===== config.mk =====
export PLATFORM = asap7
export DESIGN_NAME = id_ex_stage
export DESIGN_NICKNAME = d
export VERILOG_FILES = /design/src/rtl/id_ex_stage.sv
export SDC_FILE = /design/constraint.sdc
export NUM_CORES = 1
export LEC_CHECK = 0
export ABC_CLOCK_PERIOD_IN_PS = 210
export BUFFER_PORTS_ARGS = -buffer_cell BUFx2_ASAP7_75t_R
export CAP_MARGIN = 20
export CORE_MARGIN = 1
export CORE_UTILIZATION = 47
export CORNER = BC
export DETAILED_ROUTE_END_ITERATION = 8
export MAX_ROUTING_LAYER = M5
export PLACE_DENSITY = 0.82
export SLEW_MARGIN = 5
export SYNTH_ARGS = -nofsm -noshare
export SYNTH_HDL_FRONTEND = slang
export SYNTH_SLANG_ARGS = --single-unit

===== constraint.sdc =====
# times in ps, capacitances in fF
create_clock -name CLK -period 210 [get_ports CLK]
set_input_delay 31.5 -clock CLK [delete_from_list [all_inputs] [get_ports CLK]]
set_output_delay 31.5 -clock CLK [all_outputs]
set_load 5 [all_outputs]

===== src/rtl/id_ex_stage.sv =====
`default_nettype none
// ============================================================================
// Module   : id_ex_stage
// Brief    : ID/EX pipeline register with load-use hazard detection, bubble
//            insertion on hazard or EX flush, and saturating bubble counters.
// Revision : 1.0 - initial release
// ============================================================================
module id_ex_stage #(
    parameter int XLEN  = 32,
    parameter int CNT_W = 8
) (
    input  logic             CLK,
    input  logic             RSTn,
    input  logic             valid_ID,
    input  logic [4:0]       RS1_ID,
    input  logic [4:0]       RS2_ID,
    input  logic [4:0]       RD_ID,
    input  logic             useRS1_ID,
    input  logic             useRS2_ID,
    input  logic             regWrite_ID,
    input  logic             memRead_ID,
    input  logic             memWrite_ID,
    input  logic [XLEN-1:0]  PC_ID,
    input  logic [XLEN-1:0]  IMM_ID,
    input  logic [XLEN-1:0]  RS1_DATA_ID,
    input  logic [XLEN-1:0]  RS2_DATA_ID,
    input  logic             flush_EX,
    output logic             valid_EX,
    output logic             regWrite_EX,
    output logic             memRead_EX,
    output logic             memWrite_EX,
    output logic [4:0]       RS1_EX,
    output logic [4:0]       RS2_EX,
    output logic [4:0]       RD_EX,
    output logic [XLEN-1:0]  PC_EX,
    output logic [XLEN-1:0]  IMM_EX,
    output logic [XLEN-1:0]  RS1_DATA_EX,
    output logic [XLEN-1:0]  RS2_DATA_EX,
    output logic             stall,
    output logic [CNT_W-1:0] stall_cnt,
    output logic [CNT_W-1:0] flush_cnt
);

    localparam logic [CNT_W-1:0] C_CNT_MAX = '1;
    localparam logic [CNT_W-1:0] C_CNT_ONE = {{(CNT_W-1){1'b0}}, 1'b1};

    logic             r_valid;
    logic             r_reg_write;
    logic             r_mem_read;
    logic             r_mem_write;
    logic [4:0]       r_rs1;
    logic [4:0]       r_rs2;
    logic [4:0]       r_rd;
    logic [XLEN-1:0]  r_pc;
    logic [XLEN-1:0]  r_imm;
    logic [XLEN-1:0]  r_rs1_data;
    logic [XLEN-1:0]  r_rs2_data;
    logic [CNT_W-1:0] r_stall_cnt;
    logic [CNT_W-1:0] r_flush_cnt;

    logic w_rs1_match;
    logic w_rs2_match;
    logic w_haz;
    logic w_bubble;

    // A load in EX whose destination is read by the ID instruction cannot forward in time.
    assign w_rs1_match = useRS1_ID && (RS1_ID == r_rd);
    assign w_rs2_match = useRS2_ID && (RS2_ID == r_rd);
    assign w_haz       = r_valid && r_mem_read && (r_rd != 5'd0) && valid_ID
                         && (w_rs1_match || w_rs2_match);
    assign w_bubble    = flush_EX || w_haz;

    // Flush wins: the ID instruction is wrong-path, so holding it would be pointless.
    assign stall = RSTn && w_haz && !flush_EX;

    always_ff @(posedge CLK) begin
        if (!RSTn) begin
            r_valid     <= 1'b0;
            r_reg_write <= 1'b0;
            r_mem_read  <= 1'b0;
            r_mem_write <= 1'b0;
            r_rs1       <= 5'd0;
            r_rs2       <= 5'd0;
            r_rd        <= 5'd0;
            r_pc        <= '0;
            r_imm       <= '0;
            r_rs1_data  <= '0;
            r_rs2_data  <= '0;
            r_stall_cnt <= '0;
            r_flush_cnt <= '0;
        end else begin
            if (w_bubble) begin
                r_valid     <= 1'b0;
                r_reg_write <= 1'b0;
                r_mem_read  <= 1'b0;
                r_mem_write <= 1'b0;
                r_rs1       <= 5'd0;
                r_rs2       <= 5'd0;
                r_rd        <= 5'd0;
                r_pc        <= '0;
                r_imm       <= '0;
                r_rs1_data  <= '0;
                r_rs2_data  <= '0;
            end else begin
                r_valid     <= valid_ID;
                r_reg_write <= regWrite_ID;
                r_mem_read  <= memRead_ID;
                r_mem_write <= memWrite_ID;
                r_rs1       <= RS1_ID;
                r_rs2       <= RS2_ID;
                r_rd        <= RD_ID;
                r_pc        <= PC_ID;
                r_imm       <= IMM_ID;
                r_rs1_data  <= RS1_DATA_ID;
                r_rs2_data  <= RS2_DATA_ID;
            end

            if (flush_EX) begin
                if (r_flush_cnt != C_CNT_MAX) begin
                    r_flush_cnt <= r_flush_cnt + C_CNT_ONE;
                end
            end else if (w_haz) begin
                if (r_stall_cnt != C_CNT_MAX) begin
                    r_stall_cnt <= r_stall_cnt + C_CNT_ONE;
                end
            end
        end
    end

    assign valid_EX    = r_valid;
    assign regWrite_EX = r_reg_write;
    assign memRead_EX  = r_mem_read;
    assign memWrite_EX = r_mem_write;
    assign RS1_EX      = r_rs1;
    assign RS2_EX      = r_rs2;
    assign RD_EX       = r_rd;
    assign PC_EX       = r_pc;
    assign IMM_EX      = r_imm;
    assign RS1_DATA_EX = r_rs1_data;
    assign RS2_DATA_EX = r_rs2_data;
    assign stall_cnt   = r_stall_cnt;
    assign flush_cnt   = r_flush_cnt;

endmodule
`default_nettype wire


======== Yosys cells after proc, flatten, opt, wreduce, memory -nomap -nowiden ========
Cells that the tools add are included.
Widths: inputs -> output; s select.
word-level totals
  RAM bits ................................ 0
  memories ................................ 0
  bits of input ports ..................... 152
  memory bits (read-only) ................. 0
  word-level logic and storage cells ...... 36
  output and inout bits ................... 164
  flip-flop bits (word level) ............. 163
  latch bits .............................. 0
cells by class
  equality and inequality tests ........... 4
  muxes and demuxes ....................... 0
  add/subtract/negate cells ............... 2
  bitwise gates (word level) .............. 2
  $lt $le $gt $ge ......................... 0
  reductions and logical operators ........ 15
  $mul .................................... 0
  shift-type cells ........................ 0
  div/mod/pow operators ................... 0
operators by type and width
  operator             count
  $add 8x1->8 const B  2
  $ne 8x8->1 const B   2
  $eq 5x5->1           2
  $logic_and 1x1->1    8
  $reduce_bool 5->1    1
  $reduce_and 3->1     1
  $logic_or 1x1->1     2
  $not 1->1            2
  $reduce_and 2->1     1
  $reduce_or 2->1      1
  $logic_not 1->1      1

======== Logic depth before layout (Yosys ltp) ========
  depth in word-level cells ............... 6
  mapped depth ............................ 7

======== Worst setup path after synthesis ========
OpenSTA, ideal clock, no wires.
  kind .................................... reg-to-output
  start point ............................. reg r_rd[4], in the netlist RD_EX[4]
  end point ............................... out stall
  data arrival time ....................... 171.2 ps
  data required time ...................... 178.5 ps
  cell stages (with the launch flop) ...... 7
  path buffers ............................ 1
  path slack .............................. 7.3 ps
  cell sequence ........................... DFFHQNx1 -> XOR2x2 -> AND4x1 -> AOI22x1 -> BUFx2 -> NOR2x1 -> AND2x2
on the way
  cells in the longest elaborated chain, start to end .. 6
ends and longest elaborated chain
  item                                                          line        text
  from (decl)                                                   53          logic [4:0] r_rd;
  from (signal assigned)                                        84          r_rd <= 5'd0;
  from (signal assigned)                                        99          r_rd <= 5'd0;
  from (signal assigned)                                        111         r_rd <= RD_ID;
  $eq 5x5->1 (tied with other cells)                            67          assign w_rs1_match = useRS1_ID && (RS1_ID == r_rd);
  $logic_and 1x1->1, on equally long branches                   67, 68, 69
  $logic_or 1x1->1 / $logic_and 1x1->1 (equally long branches)  70, 69
  $logic_and 1x1->1 (*)                                         70          && (w_rs1_match || w_rs2_match);
  $logic_and 1x1->1 (*) (2 in a row)                            74          assign stall = RSTn && w_haz && !flush_EX;
  to (decl)                                                     39          output logic stall,
Every way passes the cells marked *; elsewhere a longest branch is shown, timed or not.

======== Final worst setup path ========
  start point ............................. reg r_rd[0], in the netlist RD_EX[0]
  end point ............................... out stall
The elaborated chain is that of the path after synthesis.

==> flow_summary.ini <==
[critical_path]
path_common_cell = BUFx6f
cp_max_fo = 3
worst_path_dominant_cell_family = simple AND/OR/NAND/NOR gates
critPathMaxStageDelay_ps = 47
worst-path-buf-inv = 2
worstSetupEndpointType = primary output
worstPathArrival_ps = 229
critPathKind = reg -> out
startpoint_type = flip-flop
path_cells = XOR2x2, AND4x1, AOI22x1, BUFx6f, NOR2x1, AND2x2, BUFx6f
slowest_stage = DFFHQNx1
required_ps = 179

[status]
status = finished with violations
violations = setup timing

[global_routing]
grt_first_pass_wirelength_microns = 3540
overflow = 0
grt_pass1_vias = 6886
grt_max_degree = 44
grt_use_total_pct = 16.6

[clock_network]
cts-buffers-inserted = 17
cts.sinks = 163
path_clk_slew_ps = 14
cts_tree = built
clkLatencyLatePin_ps = 63
root_buffer = BUFx4
h-tree-depth = 4
cts.path.max_buffers = 2

[routing]
dr.pass1.iters = 4
vias_per_cell = 5.76
m2Wirelength_microns = 850
wl_per_cell_microns = 2.09
drc = 0
antenna_left = 0
route.m4.wl_microns = 330
drt-initial-drc-count = 129
routed_wl_microns = 2730
num_vias = 7520
routed.top_layer = M5
dr_wl_m3_microns = 1400

[floorplan]
rows = 47
core_area_sq_um = 162
die_h_microns = 14.9
ioPinCount = 316
die-area_sq_um = 221
dieWidth_microns = 14.9
start_util_pct = 47.9

[synth]
ys_seq_area_share_pct = 61.2
ys_types = 26
synthCells = 569
syn_nets = 721
syn_avg_cell_area_sq_um = 0.137
ys_warn_count = 1
ys_seq_elements = 163
synth_area_sq_um = 77.7

[pwr]
power_frac_seq_pct = 44.1
clkPwrFrac_pct = 40.1
powerDensity_nw_per_um2 = 21300
sw_frac_of_total_pct = 26.2
p_int_w = 0.00206
combPwrFrac_pct = 15.8
leakagePower_nw = 84.4
p_sw_w = 0.000731
max-vdd-ir-drop_mv = 8.54

[sta]
setup_viol = 56
fmax_mhz = 3830
worstMarginPinSlew_ps = 45.0
final.min_clock_period_ps = 261
relSlewSlack_pct = 85.9
period_share_pct = 124
setup_slack_ps = -50.8
fin_skew_ps = 5.47
rsz0062_at_grt = true
hold_violations = 0
finalMaxSlewViolations = 0
hold_slack_ps = 4.52

[layout]
layout-area-overhead-vs-synth_pct = 68.6
fill_cells = 530
finalNetCount = 1351
utilization_pct = 80.7
antenna_cells = 0
drive_above_1_share_pct = 69.8

[placement]
gp_congestion = 0.618
numPortBuffers = 315
hpwl_microns = 1420
post-place-ws_ps = 6.23

[flow_run]
maxCapViolCount = 0

[min_path]
hp-class = in -> reg
-- synth_stat cells --
cell type,instances,share of area (%)
AOI22x1,1,0.19
AND2x2,157,18
OA211x2,8,1.2
OR3x1,5,0.56
NOR2x1,7,0.79
OAI21x1,5,0.75
BUFx2,3,0.28
INVx1,166,9.3
AO21x2,1,0.13
OR5x2,1,0.17
NAND2x1,1,0.11
AND5x1,1,0.15
AO32x1,1,0.15
XOR2x2,10,2.1
OR2x2,1,0.11
AND4x1,2,0.26
OA21x2,3,0.39
DFFHQNx1,163,61
NOR3x1,2,0.41
AND3x2,1,0.13
OR4x1,5,0.66
XNOR2x2,3,0.62
OR5x1,3,0.45
AND3x1,3,0.34
AOI211x1,1,0.23
BUFx3,15,1.7
-- state kept, by name (all words and copies together), names as in the netlist --
| register | count |
|---|---|
| memRead_EX | 1 |
| stall_cnt | 8 |
| RS2_EX | 5 |
| RS1_EX | 5 |
| regWrite_EX | 1 |
| valid_EX | 1 |
| IMM_EX | 32 |
| RD_EX | 5 |
| flush_cnt | 8 |
| RS2_DATA_EX | 32 |
| memWrite_EX | 1 |
| RS1_DATA_EX | 32 |
| PC_EX | 32 |
-- logic make-up after synthesis --
logic type,Yosys count,synth area share (%)
XOR/XNOR,13,2.68
flip-flops,163,61.2
buffers and inverters,184,11.3
AND/OR/NAND/NOR,189,21.8
AO/OA/AOI/OAI,20,3.04
-- path summary, 6_finish.rpt --
kind                     start      endpoint  slack [ps]  cells after the start
setup reg to reg      RD_EX[1]      PC_EX[7]          -4                      6
setup / recovery      RD_EX[0]         stall         -51                      7
hold reg to reg   stall_cnt[4]  stall_cnt[4]          50                      1
hold / removal        RD_ID[1]      RD_EX[1]           5                      4
-- layout make-up --
cell class | count | area (sq um) | share of cell area (%)
well taps | 94 | 2.74 | 2.09
inverters | 166 | 7.26 | 5.54
clock inverters | 11 | 1.09 | 0.835
repair buffers | 629 | 46.7 | 35.6
clock buffers | 21 | 4.27 | 3.26
multi-input cells | 222 | 21.5 | 16.4
flip-flops and latches | 163 | 47.5 | 36.3
-- per-layer routing --
layer  track usage (%)  up-vias
M1                   -     2866
M2                23.0     3806
M3                26.5      672
M4                7.23      176
M5                5.87        0
M6                   -        0
M7                   -        -
-- worst register-to-register path, stage by stage (launching register included) --
cell      delay, ps
DFFHQNx1         47
BUFx3            18
AND5x1           32
OR4x1            19
OA21x2           34
BUFx6f           30
AND2x2           24
-- placed cells by master (no fill, tap or decap) --
cell	count
AND2x2	156
AND2x4	1
AND3x1	3
AND3x2	1
AND4x1	2
AND5x1	1
AO21x2	1
AO32x1	1
AOI211x1	1
AOI22x1	1
BUFx10	16
BUFx12	1
BUFx12f	1
BUFx2	611
BUFx24	1
BUFx3	10
BUFx4	1
BUFx4f	3
BUFx6f	6
DFFHQNx1	163
INVx1	166
INVx3	4
INVx5	3
INVx6	3
INVx8	1
NAND2x1	1
NOR2x1	7
NOR3x1	2
OA211x2	8
OA21x2	3
OAI21x1	5
OR2x2	1
OR3x1	5
OR4x1	5
OR5x1	3
OR5x2	1
XNOR2x2	3
XOR2x2	10
-- power by group through the flow --
stage	clock, W	combinational, W	sequential [W]
2_1_floorplan	0	0.000175	0.00126
3_3_place_gp	0	0.000294	0.00126
3_5_place_dp	0	0.000297	0.00126
4_1_cts	0.00111	0.000381	0.00123
5_1_grt	0.00115	0.000452	0.00123
6_report	0.00112	0.000440	0.00123
-- metrics by stage --
step                      cells  power [W]  setup TNS, ps  instance area (sq um)
after floorplan             569    0.00144              0                   77.7
after global placement      971    0.00156              0                    103
after detailed placement    971    0.00156              0                    103
after CTS                  1208    0.00271          -51.0                    123
after global routing       1306    0.00283           -368                    131
final                      1306    0.00279           -127                    131
-- timing repair --
action                     4_1_cts  5_1_grt
resized for setup                4        9
setup endpoints to repair        1       68
hold buffers                   202       94
setup buffers                    3        2
pin swaps                        0        5
cloned                           0        2
hold endpoints to repair       150       49
Power figures use the tool's default switching activity.
